===== config.mk =====
export PLATFORM = ihp-sg13g2
export DESIGN_NAME = if_fetch
export DESIGN_NICKNAME = d
export VERILOG_FILES = /design/src/rtl/if_fetch.sv
export SDC_FILE = /design/constraint.sdc
export NUM_CORES = 1
export LEC_CHECK = 0
export ABC_AREA = 1
export BUFFER_PORTS_ARGS = -buffer_cell sg13g2_buf_4
export CAP_MARGIN = 20
export CORE_ASPECT_RATIO = 2
export CORE_MARGIN = 20
export CORE_UTILIZATION = 60
export CTS_BUF_LIST = sg13g2_buf_8
export CTS_CLUSTER_DIAMETER = 120
export DETAILED_ROUTE_END_ITERATION = 10
export PLACE_DENSITY = 0.86
export SLEW_MARGIN = 25
export SYNTH_ARGS = -nofsm -noshare
export SYNTH_HDL_FRONTEND = slang
export SYNTH_SLANG_ARGS = --single-unit

===== constraint.sdc =====
create_clock -name clk -period 5.2 [get_ports clk]
set_input_delay 1.04 -clock clk [delete_from_list [all_inputs] [get_ports clk]]
set_output_delay 1.04 -clock clk [all_outputs]
set_load 0.02 [all_outputs]

===== src/rtl/if_fetch.sv =====
// Instruction-fetch stage.
// Owns the fetch PC and issues one word read at a time to the instruction
// memory, predicting PC+4 (static not-taken). Returned words are handed to
// decode through an output register (O) backed by a one-entry skid buffer (S).
// A redirect from EX flushes O and S and restarts fetch at the new target.
module if_fetch #(
  parameter logic [31:0] RESET_PC = 32'h0000_0060
) (
  input  logic        clk,
  input  logic        rst,
  output logic        imem_read,
  output logic [31:0] imem_addr,
  input  logic        imem_resp,
  input  logic [31:0] imem_rdata,
  input  logic        redirect,
  input  logic [31:0] redirect_pc,
  input  logic        id_ready,
  output logic        if_valid,
  output logic [31:0] if_pc,
  output logic [31:0] if_instruction,
  output logic [31:0] if_pc_next
);

  // IDLE: nothing outstanding. BUSY: live request outstanding.
  // DISCARD: request outstanding whose data is stale after a redirect.
  typedef enum logic [1:0] {
    IDLE    = 2'd0,
    BUSY    = 2'd1,
    DISCARD = 2'd2
  } state_e;

  state_e      state_q, state_d;
  logic [31:0] fetch_pc_q, fetch_pc_d;
  logic        imem_read_q, imem_read_d;
  logic [31:0] imem_addr_q, imem_addr_d;

  // Output register O
  logic        o_valid_q, o_valid_d;
  logic [31:0] o_pc_q, o_pc_d;
  logic [31:0] o_instr_q, o_instr_d;
  logic [31:0] o_pc_next_q, o_pc_next_d;

  // Skid buffer S (always older than any response arriving alongside it)
  logic        s_valid_q, s_valid_d;
  logic [31:0] s_pc_q, s_pc_d;
  logic [31:0] s_instr_q, s_instr_d;

  logic [31:0] target_pc;
  logic        accept;
  logic        drain;
  logic        o_free;

  // Word-align the redirect target; the low two bits carry no meaning.
  assign target_pc = redirect_pc & ~32'h0000_0003;

  // A response is only live in BUSY and is dropped when a redirect coincides.
  assign accept = (state_q == BUSY) && imem_resp && !redirect;
  assign drain  = o_valid_q && id_ready;
  assign o_free = !o_valid_q || drain;

  // Output register / skid buffer steering: redirect flushes both; otherwise
  // O refills from S first, then from an accepted response.
  always_comb begin
    // NOTE: every signal written in this block gets its hold value first so
    // no path through the if/else tree leaves it unassigned (no latch).
    o_valid_d   = o_valid_q;
    o_pc_d      = o_pc_q;
    o_instr_d   = o_instr_q;
    o_pc_next_d = o_pc_next_q;
    s_valid_d   = s_valid_q;
    s_pc_d      = s_pc_q;
    s_instr_d   = s_instr_q;

    if (redirect) begin
      o_valid_d = 1'b0;
      s_valid_d = 1'b0;
    end else if (o_free) begin
      if (s_valid_q) begin
        o_valid_d   = 1'b1;
        o_pc_d      = s_pc_q;
        o_instr_d   = s_instr_q;
        o_pc_next_d = s_pc_q + 32'd4;
        // S moves into O, so a same-edge response can take S's place.
        s_valid_d   = accept;
        if (accept) begin
          s_pc_d    = imem_addr_q;
          s_instr_d = imem_rdata;
        end
      end else if (accept) begin
        o_valid_d   = 1'b1;
        o_pc_d      = imem_addr_q;
        o_instr_d   = imem_rdata;
        o_pc_next_d = imem_addr_q + 32'd4;
      end else begin
        o_valid_d = 1'b0;
      end
    end else if (accept) begin
      // O is full and stalled: park the response in S.
      s_valid_d = 1'b1;
      s_pc_d    = imem_addr_q;
      s_instr_d = imem_rdata;
    end
  end

  // Request FSM: issues a new request only when S will have room for its data.
  always_comb begin
    state_d     = state_q;
    fetch_pc_d  = fetch_pc_q;
    imem_read_d = imem_read_q;
    imem_addr_d = imem_addr_q;

    if (redirect) begin
      fetch_pc_d = target_pc;
    end

    case (state_q)
      IDLE: begin
        if (!s_valid_d) begin
          imem_read_d = 1'b1;
          imem_addr_d = fetch_pc_d;
          state_d     = BUSY;
        end else begin
          imem_read_d = 1'b0;
        end
      end
      BUSY: begin
        if (imem_resp) begin
          if (redirect) begin
            // Response dropped; restart at the target without leaving BUSY.
            imem_addr_d = target_pc;
          end else begin
            fetch_pc_d = imem_addr_q + 32'd4;
            if (!s_valid_d) begin
              imem_addr_d = imem_addr_q + 32'd4;
            end else begin
              imem_read_d = 1'b0;
              state_d     = IDLE;
            end
          end
        end else if (redirect) begin
          // The in-flight request cannot be cancelled; wait it out.
          state_d = DISCARD;
        end
      end
      DISCARD: begin
        if (imem_resp) begin
          imem_addr_d = fetch_pc_d;
          state_d     = BUSY;
        end
      end
      default: begin
        imem_read_d = 1'b0;
        state_d     = IDLE;
      end
    endcase
  end

  // FSM and request registers.
  always_ff @(posedge clk or negedge rst) begin
    if (!rst) begin
      state_q     <= IDLE;
      fetch_pc_q  <= RESET_PC;
      imem_read_q <= 1'b0;
      imem_addr_q <= 32'h0;
    end else begin
      // NOTE: sequential state uses non-blocking assignments so every flop
      // samples the pre-edge values, independent of statement order.
      state_q     <= state_d;
      fetch_pc_q  <= fetch_pc_d;
      imem_read_q <= imem_read_d;
      imem_addr_q <= imem_addr_d;
    end
  end

  // Output register and skid buffer.
  always_ff @(posedge clk or negedge rst) begin
    if (!rst) begin
      // NOTE: the data fields are reset too, because if_pc/if_instruction are
      // visible outputs with defined reset values (and S is only 2 words).
      o_valid_q   <= 1'b0;
      o_pc_q      <= 32'h0;
      o_instr_q   <= 32'h0;
      o_pc_next_q <= 32'h4;
      s_valid_q   <= 1'b0;
      s_pc_q      <= 32'h0;
      s_instr_q   <= 32'h0;
    end else begin
      o_valid_q   <= o_valid_d;
      o_pc_q      <= o_pc_d;
      o_instr_q   <= o_instr_d;
      o_pc_next_q <= o_pc_next_d;
      s_valid_q   <= s_valid_d;
      s_pc_q      <= s_pc_d;
      s_instr_q   <= s_instr_d;
    end
  end

  assign imem_read      = imem_read_q;
  assign imem_addr      = imem_addr_q;
  assign if_valid       = o_valid_q;
  assign if_pc          = o_pc_q;
  assign if_instruction = o_instr_q;
  assign if_pc_next     = o_pc_next_q;

endmodule


===== ihp-sg13g2_excerpts/config.mk =====
# Some lines of ihp-sg13g2/config.mk
# A value set with ?= is a default, which the design's own settings replace.
export DONT_USE_CELLS += \
sg13g2_lgcp_1 \
sg13g2_sighold \
sg13g2_slgcp_1 \
sg13g2_dfrbp_2
export IO_PLACER_V ?= Metal2
export IO_PLACER_H ?= Metal3
export MIN_ROUTING_LAYER    ?= Metal2
export MAX_ROUTING_LAYER    ?= Metal5

===== ihp-sg13g2_excerpts/tech.lef =====
# Some lines of ihp-sg13g2/lef/sg13g2_tech.lef
LAYER Metal1
  TYPE ROUTING ;
  DIRECTION HORIZONTAL ;
  PITCH 0.42 ;
  WIDTH 0.16 ;
END Metal1
LAYER Metal2
  TYPE ROUTING ;
  DIRECTION VERTICAL ;
  PITCH 0.48 ;
  WIDTH 0.20 ;
END Metal2
LAYER Metal3
  TYPE ROUTING ;
  DIRECTION HORIZONTAL ;
  PITCH 0.42 ;
  WIDTH 0.20 ;
END Metal3
LAYER Metal4
  TYPE ROUTING ;
  DIRECTION VERTICAL ;
  PITCH 0.48 ;
  WIDTH 0.20 ;
END Metal4
LAYER Metal5
  TYPE ROUTING ;
  DIRECTION HORIZONTAL ;
  PITCH 0.42 ;
  WIDTH 0.20 ;
END Metal5
# Some lines of ihp-sg13g2/lef/sg13g2_stdcell.lef
SITE CoreSite
  CLASS CORE ;
  SIZE 0.48 BY 3.78 ;
END CoreSite

===== ihp-sg13g2_excerpts/setRC.tcl =====
# Some lines of ihp-sg13g2/setRC.tcl
# kohm/um and pF/um, for estimates until the routed wires are extracted.
set_layer_rc -layer Metal2 -resistance 2.53519E-03 -capacitance 1.69121E-04
set_layer_rc -layer Metal3 -resistance 1.54329E-03 -capacitance 1.82832E-04
set_layer_rc -layer Metal4 -resistance 6.31424E-04 -capacitance 1.66454E-04
set_layer_rc -layer Metal5 -resistance 6.84051E-04 -capacitance 8.57431E-05
set_wire_rc -signal -resistance 2.07259E-03 -capacitance 1.73072E-04
set_wire_rc -clock -resistance 2.48603E-03 -capacitance 1.44812E-04

===== ihp-sg13g2_excerpts/cells.lib =====
/* An excerpt, not the whole library; the values are those that the flow read. Cells: for some kinds
   of gate, the type with the most instances after synthesis (run 1). Some cells of the worst setup
   path after synthesis (run 1) are included. Delay tables are given for some arcs of that path, cut
   to the rows and columns near its slews and loads. Everything else is left out. */
/* ihp-sg13g2/lib/sg13g2_stdcell_typ_1p20V_25C.lib */
library (sg13g2_stdcell_typ_1p20V_25C) {
  delay_model : table_lookup;
  capacitive_load_unit (1,pf);
  leakage_power_unit : "1pW";
  time_unit : "1ns";
  voltage_unit : "1V";
  input_threshold_pct_fall : 50;
  input_threshold_pct_rise : 50;
  nom_temperature : 25;
  nom_voltage : 1.2;
  output_threshold_pct_fall : 50;
  output_threshold_pct_rise : 50;
  slew_lower_threshold_pct_fall : 20;
  slew_lower_threshold_pct_rise : 20;
  slew_upper_threshold_pct_fall : 80;
  slew_upper_threshold_pct_rise : 80;
  operating_conditions (sg13g2_stdcell_typ_1p20V_25C) {
    process : 1;
    temperature : 25;
    voltage : 1.2;
  }
  lu_table_template (TIMING_DELAY_7x7ds1) {
    variable_1 : input_net_transition;
    variable_2 : total_output_net_capacitance;
  }
  cell (sg13g2_buf_1) {
    area : 7.2576;
    pin (X) {
      direction : "output";
      function : "A";
      max_capacitance : 0.3;
      timing () {
        related_pin : "A";
        timing_sense : positive_unate;
        timing_type : combinational;
        cell_fall (TIMING_DELAY_7x7ds1) {
          index_1 ("0.0186, 0.0966");
          index_2 ("0.001, 0.0234");
          values ( \
            "0.0526983, 0.107891", \
            "0.0854813, 0.142136" \
          );
        }
      }
    }
    pin (A) {
      direction : "input";
      capacitance : 0.00226339;
    }
  }
  cell (sg13g2_dfrbpq_1) {
    area : 48.9888;
    cell_leakage_power : 510.516;
    pin (Q) {
      direction : "output";
      function : "IQ";
      max_capacitance : 0.3;
      timing () {
        related_pin : "CLK";
        timing_sense : non_unate;
        timing_type : rising_edge;
        cell_rise (TIMING_DELAY_7x7ds1) {
          index_1 ("0.0186, 0.0966");
          index_2 ("0.001, 0.0234, 0.039, 0.0648");
          values ( \
            "0.156312, 0.221556, 0.264872, 0.336742", \
            "0.193883, 0.259702, 0.303134, 0.374646" \
          );
        }
      }
    }
    pin (CLK) {
      direction : "input";
      capacitance : 0.00276968;
    }
    pin (D) {
      direction : "input";
      capacitance : 0.00141962;
    }
    pin (RESET_B) {
      direction : "input";
      capacitance : 0.00508666;
    }
    ff (IQ,IQN) {
      clear : "RESET_B'";
      clocked_on : "CLK";
      next_state : "D";
    }
  }
  cell (sg13g2_mux2_1) {
    area : 18.144;
    pin (X) {
      direction : "output";
      function : "(!S*A0)+(S*A1)";
      max_capacitance : 0.3;
      timing () {
        related_pin : "A1";
        timing_sense : positive_unate;
        timing_type : combinational;
        cell_rise (TIMING_DELAY_7x7ds1) {
          index_1 ("0.0966, 0.174");
          index_2 ("0.001, 0.0234");
          values ( \
            "0.10688, 0.181721", \
            "0.128941, 0.206308" \
          );
        }
      }
    }
    pin (A0) {
      direction : "input";
      capacitance : 0.00278055;
    }
    pin (A1) {
      direction : "input";
      capacitance : 0.00288461;
    }
    pin (S) {
      direction : "input";
      capacitance : 0.00505031;
    }
  }
  cell (sg13g2_nand2_1) {
    area : 7.2576;
    cell_leakage_power : 81.2456;
    pin (Y) {
      direction : "output";
      function : "!(A*B)";
      max_capacitance : 0.3;
      timing () {
        related_pin : "A";
        timing_sense : negative_unate;
        timing_type : combinational;
        cell_fall (TIMING_DELAY_7x7ds1) {
          index_1 ("0.0186, 0.0966, 0.174, 0.3294");
          index_2 ("0.001, 0.0234, 0.039");
          values ( \
            "0.0301493, 0.124142, 0.187883", \
            "0.0529312, 0.165599, 0.230177", \
            "0.0657727, 0.201198, 0.27019", \
            "0.083334, 0.257155, 0.338092" \
          );
        }
      }
    }
    pin (A) {
      direction : "input";
      capacitance : 0.00288593;
    }
    pin (B) {
      direction : "input";
      capacitance : 0.00297812;
    }
  }
  cell (sg13g2_nor3_2) {
    area : 16.3296;
    pin (Y) {
      direction : "output";
      function : "!(A+B+C)";
      max_capacitance : 0.6;
      timing () {
        related_pin : "C";
        timing_sense : negative_unate;
        timing_type : combinational;
        cell_rise (TIMING_DELAY_7x7ds1) {
          index_1 ("0.0186, 0.0966, 0.174, 0.3294");
          index_2 ("0.001, 0.0468");
          values ( \
            "0.0462979, 0.253526", \
            "0.0695274, 0.282839", \
            "0.0837911, 0.313448", \
            "0.103388, 0.372808" \
          );
        }
      }
    }
    pin (A) {
      direction : "input";
      capacitance : 0.00575969;
    }
    pin (B) {
      direction : "input";
      capacitance : 0.0057518;
    }
    pin (C) {
      direction : "input";
      capacitance : 0.00557185;
    }
  }
  cell (sg13g2_o21ai_1) {
    area : 9.072;
    cell_leakage_power : 126.64;
    pin (Y) {
      direction : "output";
      function : "!((A1+A2)*B1)";
      max_capacitance : 0.3;
    }
    pin (A1) {
      direction : "input";
      capacitance : 0.00337155;
    }
    pin (A2) {
      direction : "input";
      capacitance : 0.0033406;
    }
    pin (B1) {
      direction : "input";
      capacitance : 0.00320963;
    }
  }
}

# Word-level counts from Yosys, hierarchy flattened
# Cells that the tools add are included.
# op_classes
add_sub_neg,2
n_mul,0
div_mod_pow,0
order_cmp,0
eq_ne,12
shift,0
n_mux,42
bitwise,2
n_reduce_logical,15
# ops
op,count
32-bit 2-to-1 mux,21
32-bit one-hot mux with 3 select lines,1
32-bit by 3-bit adder with 32-bit output (second input constant),2
1-bit 2-to-1 mux,12
2-bit 2-to-1 mux,6
2-bit != test (second input constant),6
3-bit != test (second input constant),4
5-bit AND reduction,2
2-bit one-hot mux with 3 select lines,1
4-bit AND reduction,1
2-bit nonzero test,2
1-bit logical AND,3
1-bit one-hot mux with 3 select lines,1
3-bit AND reduction,1
3-bit nonzero test,1
2-bit by 1-bit == test with 1-bit output (second input constant),1
2-bit == test (second input constant),1
1-bit logical NOT,2
2-bit logical NOT,1
1-bit inverter,2
2-bit AND reduction,1
1-bit logical OR,1
# totals
register_bits,229
latch_bits,0
ram_bits,0
mem_bits_ro,0
word_cells,84
mem_count,0

# Depth between registers and ports, before layout
# Gate-level depths: netlist (run 1).
# logic_depth
depth_word,10
depth_mapped,18
ltp_nobuf,18

# Least setup slack after synthesis (run 1)
# No wires, ideal clock.
# synth_timing
path_kind,flip-flop to flip-flop
startpoint,"register imem_addr_q[3], in the netlist imem_addr[3]"
endpoint,register fetch_pc_q[30]
setup_time_ps,119
arrival_ps,2476
slack_ps,2605
stages_incl_launch_ff,18
n_path_buf,2
path_cell_list,dfrbpq_1 nand2_2 nor3_1 nand4_1 nor3_2 nand4_1 nor3_2 nand4_1 buf_1 nor3_1 nand4_1 buf_2 nor3_2 nand2_1 nand2_1 nand2_1 o21ai_1 mux2_1
# synth_between
elab_chain_cells,4
# synth_lines
element,line_no,rtl
from (decl),35,"logic [31:0] imem_addr_q, imem_addr_d;"
from (signal assigned),171,imem_addr_q <= imem_addr_d;
32-bit by 3-bit adder with 32-bit output,132,fetch_pc_d = imem_addr_q + 32'd4;
32-bit 2-to-1 mux,128,if (redirect) begin
32-bit 2-to-1 mux,127,if (imem_resp) begin
32-bit 2-to-1 mux,116,case (state_q)
net fetch_pc_d[30],33,"logic [31:0] fetch_pc_q, fetch_pc_d;"
to (signal assigned),169,fetch_pc_q <= fetch_pc_d;
to (decl),33,
# The timed path passes the listed nets, and every way through them passes these cells.
# A chain may end at the register's enable or synchronous reset.

# Final worst setup path (run 1)
# Same ends and word-level chain as after synthesis.

# Use of the excerpt's cells after synthesis (run 1)
# synth_cell_usage
lib_cell,count,area_um2
dfrbpq_1,227,11120.5
nand2_1,215,1560.4
o21ai_1,213,1932.3
buf_1,73,529.8
mux2_1,65,1179.4
nor3_2,8,130.6
types not in the excerpt (25),477,4070.3
total,1278,20523.3

# Cell delays on the worst setup path before layout (run 1)
# No wires, ideal clock.
# synth_launch
path_kind,flip-flop to flip-flop
launch_clock_arrival_ns,0.0000
# synth_arcs
lib_cell,pins,edges,in_slew_ns,load_pF,cell_delay_ns
dfrbpq_1,CLK -> Q,rise -> rise,0.0000,0.0371,0.2505
nand2_2,B -> Y,rise -> fall,0.1580,0.0110,0.0958
nor3_1,C -> Y,fall -> rise,0.0677,0.0109,0.1610
nand4_1,A -> Y,rise -> fall,0.1776,0.0159,0.2362
nor3_2,C -> Y,fall -> rise,0.2205,0.0136,0.1559
nand4_1,A -> Y,rise -> fall,0.1462,0.0159,0.2249
nor3_2,C -> Y,fall -> rise,0.2162,0.0136,0.1550
nand4_1,A -> Y,rise -> fall,0.1456,0.0022,0.1057
buf_1,A -> X,fall -> fall,0.0832,0.0158,0.1171
nor3_1,C -> Y,fall -> rise,0.0586,0.0109,0.1579
nand4_1,A -> Y,rise -> fall,0.1768,0.0026,0.1164
buf_2,A -> X,fall -> fall,0.0918,0.0159,0.1154
nor3_2,C -> Y,fall -> rise,0.0392,0.0229,0.1524
nand2_1,A -> Y,rise -> fall,0.1797,0.0083,0.1111
nand2_1,A -> Y,fall -> rise,0.0856,0.0029,0.0479
nand2_1,A -> Y,rise -> fall,0.0363,0.0062,0.0581
o21ai_1,A2 -> Y,fall -> rise,0.0507,0.0058,0.1053
mux2_1,A1 -> X,rise -> rise,0.1000,0.0014,0.1092
# synth_path_end
arrival_ns,2.4759
required_ns,5.0813
slack_ns,2.6054

==> results.py, run 1 <==
metrics = {
    "run_status": {
        "status": "finished clean",
    },
    "logic_synthesis": {
        "mappedNetlistNets": 1347,
        "synth_area_per_cell_um2": 16.1,
        "synth_seq_cells": 227,
        "synth_cells": 1278,
        "synth_top_area_share": 0.542,
        "ys_seq_area_frac": 0.542,
        "synth_top_cell_by_area": "sg13g2_dfrbpq_1",
        "yosysWarnings": 1,
        "synthesis.area_mm2": 0.0205,
        "main_area_contributors_after_synthesis": "sg13g2_dfrbpq_1, sg13g2_o21ai_1, sg13g2_nand2_1",
        "yosys.cell_types.count": 31,
    },
    "clocking": {
        "worstSkewPairLatency_ps": 270,
        "clock_tree.htree_level_count": 3,
        "cts_setup_buffers": 0,
        "postCtsResizedCells": 0,
        "clk_pin_slew_ps": 30,
        "clock_tree_sinks": 227,
        "cts_made_buffers": 38,
        "cts_max_path_buffers": 3,
        "tritoncts": "done",
        "cts-hold-fix-buffers": 0,
        "clock-root-buffer": "sg13g2_buf_8",
    },
    "setup_path": {
        "timing.critical_path.arrival_ps": 3680,
        "critical_path_peak_fanout": 7,
        "path_class": "reg2reg",
        "timing.reg2reg.setup_slack_ps": 1660,
        "crit_path_cells": "nand2_2 -> nor3_1 -> nand4_1 -> nor3_2 -> nand4_1 -> nor3_2 -> nand4_1 -> nor3_1 -> nand4_1 -> nor3_2 -> nand2_1 -> nand2_1 -> nand2_1 -> o21ai_1 -> mux2_1",
        "reg_to_reg_startpoint": "imem_addr[3]$_DFFE_PN0P_",
        "max_stage_delay_ps": 340,
        "worst_ep_required_time_ps": 5350,
        "standard_cell_with_the_maximum_stage_delay_on_the_critical_path": "sg13g2_nand4_1",
        "cp_common_cell": "sg13g2_nand4_1",
        "length_in_cells_of_the_worst_reg_to_reg_path": 15,
        "reg2reg_to": "fetch_pc_q[30]$_DFF_PN0_",
        "timing.critical_path.to_type": "register",
        "timing.critical_path.from_type": "register",
    },
    "route": {
        "via_count": 9618,
        "top_layer_used": "Metal5",
        "metal4WireLength_mm": 1.65,
        "routed-wl-metal3_mm": 17.7,
        "route.final.wire_length_mm": 40.9,
        "antenna_violating_nets_post_route": 0,
        "drt_iter0_drc": 600,
        "detail_routed_net_length_per_standard_cell_um": 26.0,
        "drc_errors": 0,
        "metal2Wirelength_mm": 21.6,
        "routed_via_density": 6.10,
        "detailedRoute.firstPassIterationCount": 4,
    },
    "sta": {
        "worst_rel_slew_slack": 0.875,
        "worst_slew_pin_slew_ps": 313,
        "finalHoldWorstSlack_ps": 289,
        "totalNegativeSetupSlack_ps": 0,
        "max_freq_mhz": 283,
        "report.final.hold_viol_count": 0,
        "setup-violations-final": 0,
        "min_period_over_period": 0.680,
        "slew_violations": 0,
        "rsz0062_at_grt": "false",
        "drv_fanout": 0,
        "final.setup_skew_ps": 7.18,
        "final_period_minus_worst_setup_slack_ps": 3540,
    },
    "hold_path": {
        "min_delay_worst_endpoint": "s_instr_q[6]$_DFFE_PN0P_",
        "timing.hold.worst_path_depth": 2,
        "min_path_type": "reg2reg",
        "min_from": "s_instr_q[6]$_DFFE_PN0P_",
    },
    "global_routing": {
        "grt_pass1_vias": 9656,
        "grt_max_degree": 9,
        "global_route_wire_length_before_repair_mm": 63.9,
        "grt.total_usage": 0.106,
        "antenna_found_initial": 0,
        "grt_overflow_total": 0,
    },
    "floorplanning": {
        "initial_core_utilization": 0.612,
        "dieArea_mm2": 0.0515,
        "die_outline_height_um": 302,
        "floorplan.die.width_um": 171,
        "tap_cells": 0,
        "placementRows": 68,
        "i_o_pin_count": 199,
        "fp.coreArea_mm2": 0.0336,
    },
    "final_layout": {
        "final-instance-count-excl-fill": 1576,
        "diodes": 0,
        "area_taken_by_multi_input_logic_gates_mm2": 0.00775,
        "fillCellCount": 1483,
        "layout-drive-gt1-share": 0.162,
        "finalNetCount": 1643,
        "area.sequential_mm2": 0.0111,
        "area_overhead_of_the_layout_relative_to_synthesis_pct": 20.0,
    },
    "run": {
        "max_cap_violations": 0,
    },
    "place": {
        "detailed_place_hpwl_mm": 32.7,
        "gp_routability_congestion": 0.525,
        "placedCellCount": 1534,
        "io_buffer_count": 196,
    },
    "power_and_ir_drop": {
        "peakVddDrop_v": 0.00465,
        "leakage_power_summed_over_all_cells_nw": 736,
        "power.density_cell_area_mw_per_mm2": 274,
    },
}
[worst max path at each step]
stage / endpoint / depth (start not counted) / from / slack, ps
after global routing: fetch_pc_q[30]$_DFF_PN0_ / 15 / imem_addr[3]$_DFFE_PN0P_ / 1270
after detailed placement: fetch_pc_q[30]$_DFF_PN0_ / 15 / imem_addr[3]$_DFFE_PN0P_ / 1680
final: fetch_pc_q[30]$_DFF_PN0_ / 15 / imem_addr[3]$_DFFE_PN0P_ / 1660
after CTS: fetch_pc_q[30]$_DFF_PN0_ / 15 / imem_addr[3]$_DFFE_PN0P_ / 1660
after global placement: fetch_pc_q[30]$_DFF_PN0_ / 15 / imem_addr[3]$_DFFE_PN0P_ / 1820
after floorplan: fetch_pc_q[30]$_DFF_PN0_ / 17 / imem_addr[3]$_DFFE_PN0P_ / 2610
[sequential cells by signal (all words and copies together), names as in the netlist]
register and flops:
fetch_pc_q 32, if_instruction 32, if_pc 32, imem_addr 32
s_instr_q 32, s_pc_q 32, if_pc_next 30, state_q 2
if_valid 1, imem_read 1, s_valid_q 1
[per-layer routing]
| metal | up-vias | track usage |
|---|---|---|
| Metal4 | 4 | 0.00176 |
| Metal5 | - | 0 |
| Metal2 | 4355 | 0.278 |
| Metal1 | 4992 | - |
| Metal3 | 267 | 0.158 |
[power breakdown]
group          switching, mW  internal (mW)
sequential             0.341           3.41
combinational           1.07          0.909
clock                  0.440          0.583
total                   1.85           4.90
[synth_stat cells]
cell and number:
sg13g2_a221oi_1 5, sg13g2_xnor2_1 24, sg13g2_nor2_2 1, sg13g2_a21oi_1 108, sg13g2_nor2_1 53, sg13g2_dfrbpq_1 227, sg13g2_nand2b_1 7, sg13g2_xor2_1 5
sg13g2_a21o_1 11, sg13g2_inv_1 167, sg13g2_buf_1 73, sg13g2_nor2b_1 12, sg13g2_inv_2 1, sg13g2_nor3_1 4, sg13g2_buf_4 1, sg13g2_buf_2 1
sg13g2_nand4_1 8, sg13g2_nand3_1 18, sg13g2_nand2_2 5, sg13g2_mux2_1 65, sg13g2_and3_1 1, sg13g2_buf_16 1, sg13g2_nor2b_2 1, sg13g2_o21ai_1 213
sg13g2_or2_2 1, sg13g2_nand2_1 215, sg13g2_buf_8 6, sg13g2_and2_1 3, sg13g2_nor4_1 1, sg13g2_a22oi_1 32, sg13g2_nor3_2 8
[per-stage QoR]
stage,total power [mW],worst slack [ps],area (µm²),util
after detailed placement,5.75,1680,23700,0.705
after CTS,6.78,1660,24600,0.734
after global placement,5.66,1820,23700,0.705
after global routing,7.06,1270,24600,0.734
final,6.75,1660,24600,0.734
after floorplan,4.81,2610,20500,-
[cell families (layout without fill, tap and decap cells)]
| kind of cell | Yosys count | in the layout | synth area share |
|---|---|---|---|
| xor+xnor | 29 | 29 | 0.0205 |
| buf+inv | 250 | 548 | 0.0807 |
| simple gates | 338 | 338 | 0.130 |
| compound gates | 369 | 369 | 0.169 |
| mux | 65 | 65 | 0.0575 |
| flops | 227 | 227 | 0.542 |
[cells in the final DEF, fill, tap and decap left out, drive strengths merged]
cell type,count
nand4,8
or2,1
nand2,220
nand3,18
nor3,12
a221oi,5
and3,1
buf,379
a22oi,32
nor2b,13
a21oi,108
o21ai,213
nor2,54
nand2b,7
xor2,5
dfrbpq,227
xnor2,24
nor4,1
a21o,11
and2,3
mux2,65
inv,169
[worst max-delay path: cells and delay by family, from the launching register on]
family / cells / cell delay, ps
mux: 1 / 130
flops: 1 / 250
compound gates: 1 / 120
simple gates: 13 / 2930
[final cells by class]
cell class | count | share of cell area
clock inverter | 1 | 0.000442
timing repair buffer | 338 | 0.157
clock buffer | 41 | 0.0393
sequential | 227 | 0.451
multi-input combinational | 801 | 0.314
inverter | 168 | 0.0372
No activity file was read; power rests on OpenSTA's default activity.
==> run 2: changes to the inputs <==
--- a/config.mk
+++ b/config.mk
@@ -10,11 +10,11 @@
 export CAP_MARGIN = 20
 export CORE_ASPECT_RATIO = 2
 export CORE_MARGIN = 20
-export CORE_UTILIZATION = 60
+export CORE_UTILIZATION = 52
 export CTS_BUF_LIST = sg13g2_buf_8
 export CTS_CLUSTER_DIAMETER = 120
 export DETAILED_ROUTE_END_ITERATION = 10
-export PLACE_DENSITY = 0.86
+export PLACE_DENSITY = 0.79
 export SLEW_MARGIN = 25
 export SYNTH_ARGS = -nofsm -noshare
 export SYNTH_HDL_FRONTEND = slang
==> constraint.sdc (replaced) <==
create_clock -name clk -period 3 [get_ports clk]
set_input_delay 0.6 -clock clk [delete_from_list [all_inputs] [get_ports clk]]
set_output_delay 0.6 -clock clk [all_outputs]
set_load 0.02 [all_outputs]
==> run 2 against run 1 <==
  * Final area is 0.64% higher
  * Clock skew is 2.9 ps higher
  * Power is 73% higher
  * Core utilization is 9.3 points lower
  * Non-clock buffer count is 16 higher
==> results.py, run 2 (synthesized netlist as in run 1, its figures left out) <==
metrics = {
    "sta": {
        "final.setup_skew_ps": 10.1,
        "worst_slew_pin_slew_ps": 337,
        "report.final.hold_viol_count": 0,
        "worst_rel_slew_slack": 0.866,
        "rsz0062_at_grt": "false",
        "min_period_over_period": 0.898,
        "max_freq_mhz": 371,
        "setup-violations-final": 0,
        "final_period_minus_worst_setup_slack_ps": 2700,
        "slew_violations": 0,
        "totalNegativeSetupSlack_ps": 0,
        "drv_fanout": 0,
    },
    "setup_path": {
        "critical_path_peak_fanout": 6,
        "reg2reg_to": "fetch_pc_q[30]$_DFF_PN0_",
        "path_class": "reg2reg",
        "timing.reg2reg.setup_slack_ps": 300,
        "reg_to_reg_startpoint": "imem_addr[3]$_DFFE_PN0P_",
        "length_in_cells_of_the_worst_reg_to_reg_path": 19,
        "timing.critical_path.to_type": "register",
        "timing.critical_path.arrival_ps": 2850,
        "timing.critical_path.from_type": "register",
        "worst_ep_required_time_ps": 3160,
    },
    "final_layout": {
        "finished_core_util": 0.641,
        "finalNetCount": 1659,
        "final_cell_mix": "sg13g2_dfrbpq_1, sg13g2_nand2_1, sg13g2_o21ai_1",
        "final_area_mm2": 0.0248,
        "most_common_library_cell_in_the_layout_ignoring_fill_and_taps": "sg13g2_dfrbpq_1",
        "diodes": 0,
        "fillCellCount": 1957,
        "area_overhead_of_the_layout_relative_to_synthesis_pct": 20.8,
        "layout-drive-gt1-share": 0.166,
    },
    "floorplanning": {
        "tap_cells": 0,
        "fp.coreArea_mm2": 0.0387,
        "dieArea_mm2": 0.0579,
        "i_o_pin_count": 199,
        "die_outline_height_um": 321,
        "floorplan.die.width_um": 180,
        "initial_core_utilization": 0.531,
        "placementRows": 73,
    },
    "clocking": {
        "worstSkewPairLatency_ps": 280,
        "clock-root-buffer": "sg13g2_buf_8",
        "tritoncts": "done",
        "cts_made_buffers": 38,
        "cts_max_path_buffers": 3,
        "clock_tree_sinks": 227,
        "clk_pin_slew_ps": 30,
        "clock_tree.htree_level_count": 3,
    },
    "place": {
        "detailed_place_hpwl_mm": 33.2,
        "io_buffer_count": 196,
        "postPlaceCellArea_mm2": 0.0237,
        "gp_routability_congestion": 0.547,
    },
    "hold_path": {
        "min_path_type": "reg2reg",
        "min_delay_worst_endpoint": "s_instr_q[31]$_DFFE_PN0P_",
        "min_from": "s_instr_q[31]$_DFFE_PN0P_",
        "timing.hold.worst_path_depth": 2,
    },
    "route": {
        "routed-wl-metal3_mm": 18.1,
        "detail_routed_net_length_per_standard_cell_um": 26.2,
        "routed_via_density": 6.07,
        "via_count": 9657,
        "metal4WireLength_mm": 1.47,
        "route.final.wire_length_mm": 41.7,
        "detailedRoute.firstPassIterationCount": 5,
        "top_layer_used": "Metal5",
        "metal2Wirelength_mm": 22.1,
        "antenna_violating_nets_post_route": 0,
        "drt_iter0_drc": 540,
        "drc_errors": 0,
    },
    "power_and_ir_drop": {
        "power.density_cell_area_mw_per_mm2": 472,
        "total_power_mw": 11.7,
        "peakVddDrop_v": 0.00515,
        "leakage_power_summed_over_all_cells_nw": 1030,
    },
    "global_routing": {
        "antenna_found_initial": 0,
        "grt_max_degree": 9,
        "grt_overflow_total": 0,
        "grt_pass1_vias": 9594,
        "global_route_wire_length_before_repair_mm": 65.0,
        "grt.total_usage": 0.0960,
    },
    "run_status": {
        "status": "finished clean",
    },
    "run": {
        "max_cap_violations": 0,
    },
}
## run 2: cell types whose count changed in the layout (fill, tap and decap cells not counted), sizes merged
cell,previous run,this run
buf,379,395
## run 2: repair_timing
action | 4_1_cts | 5_1_grt
resized for setup | 0 | 2
setup buffers | 0 | 7
hold buffers | 0 | 0
setup endpoints to repair | 0 | 18
## run 2: area by class of cell
cell class	count	area, µm²	share of cell area
clock buffers	41	967	0.0390
repair buffers	354	4020	0.162
clock inverters	1	10.9	0.000439
flip-flops and latches	227	11100	0.448
inverters	168	916	0.0370
multi-input cells	801	7760	0.313
## run 2: worst max-delay path, cell delays in order, from the launching register on
cell and delay (ps):
sg13g2_dfrbpq_1 240, sg13g2_nand2_2 110, sg13g2_nor3_2 140, sg13g2_nand4_1 130
sg13g2_buf_2 110, sg13g2_nor3_2 130, sg13g2_nand4_1 120, sg13g2_buf_1 140
sg13g2_nor3_2 150, sg13g2_nand4_1 180, sg13g2_nor3_2 170, sg13g2_nand4_1 150
sg13g2_buf_2 120, sg13g2_nor3_2 130, sg13g2_buf_8 110, sg13g2_nand2_1 70
sg13g2_nand2_1 50, sg13g2_nand2_1 80, sg13g2_o21ai_1 130, sg13g2_mux2_1 110
## run 2: per-layer routing
metal   GRT usage  vias up
Metal4    0.00179        3
Metal3      0.144      238
Metal2      0.252     4391
Metal1          -     5025
Metal5          0        -
## run 2: stage by stage
step,cells,hold slack [ps],worst slack [ps]
2_1_floorplan,1278,268,405
3_3_place_gp,1543,277,91.4
3_5_place_dp,1543,282,39.6
4_1_cts,1585,292,14.5
5_1_grt,1592,307,16.3
6_report,1592,288,305
## run 2: how the worst max path moves through the flow
stage	start	end	slack, ps	cells past startpoint
6_report	imem_addr[3]$_DFFE_PN0P_	fetch_pc_q[30]$_DFF_PN0_	300	19
4_1_cts	imem_addr[3]$_DFFE_PN0P_	fetch_pc_q[30]$_DFF_PN0_	10	16
3_3_place_gp	imem_addr[3]$_DFFE_PN0P_	fetch_pc_q[30]$_DFF_PN0_	90	16
2_1_floorplan	imem_addr[3]$_DFFE_PN0P_	fetch_pc_q[30]$_DFF_PN0_	410	17
5_1_grt	s_pc_q[2]$_DFFE_PN0P_	if_pc_next[28]$_DFFE_PN0P_	20	20
3_5_place_dp	imem_addr[3]$_DFFE_PN0P_	fetch_pc_q[31]$_DFF_PN0_	40	17
## run 2: where the power goes
part / switching (mW) / total (mW) / internal [mW]
combinational: 1.84 / 3.42 / 1.58
sequential: 0.595 / 6.50 / 5.91
clock: 0.767 / 1.78 / 1.01
total: 3.20 / 11.7 / 8.50
==> run 3: changes to the inputs <==
--- a/config.mk
+++ b/config.mk
@@ -10,11 +10,11 @@
 export CAP_MARGIN = 20
 export CORE_ASPECT_RATIO = 2
 export CORE_MARGIN = 20
-export CORE_UTILIZATION = 52
-export CTS_BUF_LIST = sg13g2_buf_8
+export CORE_UTILIZATION = 51
+export CTS_BUF_LIST = sg13g2_buf_8 sg13g2_buf_16
 export CTS_CLUSTER_DIAMETER = 120
 export DETAILED_ROUTE_END_ITERATION = 10
-export PLACE_DENSITY = 0.79
+export PLACE_DENSITY = 0.78
 export SLEW_MARGIN = 25
 export SYNTH_ARGS = -nofsm -noshare
 export SYNTH_HDL_FRONTEND = slang
==> run 3 against run 2 <==
  * Clock skew shrank 4.0 ps
  * Global-route usage about the same
  * First-iteration DRC count shrank 3.1%
  * Via count increased by 0.56%
  * Non-clock buffer count is 3 higher
==> results.py, run 3 (synthesized netlist as in run 1, its figures left out) <==
metrics = {
    "run_status": {
        "status": "finished clean",
    },
    "final_layout": {
        "diodes": 0,
        "fillCellCount": 1941,
        "most_common_library_cell_in_the_layout_ignoring_fill_and_taps": "sg13g2_dfrbpq_1",
        "area.sequential_mm2": 0.0111,
        "area_taken_by_multi_input_logic_gates_mm2": 0.00775,
        "finished_core_util": 0.650,
        "finalNetCount": 1662,
        "final_cell_mix": "sg13g2_dfrbpq_1, sg13g2_nand2_1, sg13g2_o21ai_1",
        "final_area_mm2": 0.0257,
        "area_overhead_of_the_layout_relative_to_synthesis_pct": 25.4,
        "layout-drive-gt1-share": 0.164,
    },
    "setup_path": {
        "timing.critical_path.arrival_ps": 2860,
        "timing.critical_path.to_type": "register",
        "timing.reg2reg.setup_slack_ps": 260,
        "path_class": "reg2reg",
        "timing.critical_path.from_type": "register",
        "worst_ep_required_time_ps": 3120,
        "critical_path_peak_fanout": 4,
    },
    "clocking": {
        "cts_made_buffers": 38,
        "clock_tree.htree_level_count": 3,
        "worstSkewPairLatency_ps": 250,
        "cts-hold-fix-buffers": 0,
        "clock-root-buffer": "sg13g2_buf_16",
        "clk_pin_slew_ps": 20,
        "cts_max_path_buffers": 3,
        "tritoncts": "done",
        "clock_tree_sinks": 227,
    },
    "power_and_ir_drop": {
        "total_power_mw": 12.9,
        "peakVddDrop_v": 0.0109,
        "power.density_cell_area_mw_per_mm2": 502,
        "leakage_power_summed_over_all_cells_nw": 1060,
    },
    "sta": {
        "setup-violations-final": 0,
        "max_freq_mhz": 365,
        "min_period_over_period": 0.914,
        "totalNegativeSetupSlack_ps": 0,
        "final.setup_skew_ps": 6.12,
        "finalWorstSetupSlack_ps": 259,
        "report.final.hold_viol_count": 0,
        "drv_fanout": 0,
        "rsz0062_at_grt": "false",
        "slew_violations": 0,
        "worst_slew_pin_slew_ps": 410,
        "worst_rel_slew_slack": 0.836,
        "final_period_minus_worst_setup_slack_ps": 2740,
    },
    "floorplanning": {
        "fp.coreArea_mm2": 0.0396,
        "i_o_pin_count": 199,
        "tap_cells": 0,
        "initial_core_utilization": 0.518,
        "floorplan.die.width_um": 182,
        "die_outline_height_um": 324,
        "placementRows": 74,
        "dieArea_mm2": 0.0589,
    },
    "run": {
        "max_cap_violations": 0,
    },
    "global_routing": {
        "grt_max_degree": 9,
        "grt.total_usage": 0.0956,
        "grt_overflow_total": 0,
        "global_route_wire_length_before_repair_mm": 65.7,
        "grt_pass1_vias": 9624,
        "antenna_found_initial": 0,
    },
    "route": {
        "via_count": 9711,
        "drc_errors": 0,
        "routed_via_density": 6.09,
        "drt_iter0_drc": 523,
        "antenna_violating_nets_post_route": 0,
        "detail_routed_net_length_per_standard_cell_um": 26.6,
        "route.final.wire_length_mm": 42.5,
        "detailedRoute.firstPassIterationCount": 4,
    },
    "place": {
        "dp_slack_ps": 20.8,
        "io_buffer_count": 196,
        "gp_routability_congestion": 0.535,
        "detailed_place_hpwl_mm": 33.7,
        "postPlaceCellArea_mm2": 0.0238,
    },
    "hold_path": {
        "min_path_type": "reg2reg",
    },
}
run 3: changes by cell type in the layout (fill, tap and decap cells not counted), moves of 2 or more:
cell,change
sg13g2_buf_2,-2
sg13g2_buf_8,-41
sg13g2_buf_16,+42
sg13g2_buf_1,+4
run 3: worst max-delay path, cell delays in order, from the launching register on:
cell and delay (ps):
sg13g2_dfrbpq_1 210, sg13g2_nand2_2 90, sg13g2_nor2_2 90, sg13g2_nand2_2 90, sg13g2_nor2b_2 80, sg13g2_nand3_1 120
sg13g2_nor3_2 190, sg13g2_nand4_1 290, sg13g2_nor3_2 160, sg13g2_nand4_1 270, sg13g2_nor3_2 150, sg13g2_nand3_1 150
sg13g2_nor3_2 160, sg13g2_nand3_1 150, sg13g2_buf_1 130, sg13g2_nor2_1 70, sg13g2_nor2_1 40, sg13g2_o21ai_1 80
sg13g2_nand2_1 70, sg13g2_o21ai_1 40
run 3: final cells by class:
class | instances | area share
inverter | 168 | 0.0356
sequential | 227 | 0.432
timing repair buffer | 357 | 0.157
multi-input combinational | 801 | 0.301
clock buffer | 42 | 0.0740
run 3: what timing repair did:
action | 4_1_cts | 5_1_grt
hold endpoints to repair | 0 | 0
resized for setup | 0 | 1
endpoints found under the setup margin | 1 | 15
setup buffers | 1 | 1
pin swaps | 2 | 2
run 3: metrics by stage:
stage | std cells | hold WS [ps]
2_1_floorplan | 1278 | 268
3_3_place_gp | 1551 | 278
3_5_place_dp | 1551 | 282
4_1_cts | 1594 | 290
5_1_grt | 1595 | 295
6_report | 1595 | 288
run 3: path summary, 6_finish.rpt:
check | startpoint | endpoint | cells after the start
min in group asynchronous | rst | s_instr_q[2]$_DFFE_PN0P_ | 1
min reg2reg | if_pc[31]$_DFFE_PN0P_ | if_pc[31]$_DFFE_PN0P_ | 2
min | if_pc[31]$_DFFE_PN0P_ | if_pc[31]$_DFFE_PN0P_ | 2
max | s_pc_q[2]$_DFFE_PN0P_ | if_pc_next[28]$_DFFE_PN0P_ | 19
max in group asynchronous | rst | s_instr_q[29]$_DFFE_PN0P_ | 5
max reg2reg | s_pc_q[2]$_DFFE_PN0P_ | if_pc_next[28]$_DFFE_PN0P_ | 19
run 3: routing by layer:
layer | track usage | up-vias | routed length (µm)
Metal1 | - | 5026 | -
Metal4 | 0 | 0 | 1300
Metal2 | 0.252 | 4459 | 22600
Metal5 | 0 | - | 0
Metal3 | 0.144 | 226 | 18600
run 3: power by group:
group / total, mW / switching (mW) / internal [mW]
Combinational: 3.46 / 1.87 / 1.59
Clock: 2.96 / 0.921 / 2.04
Sequential: 6.51 / 0.589 / 5.92
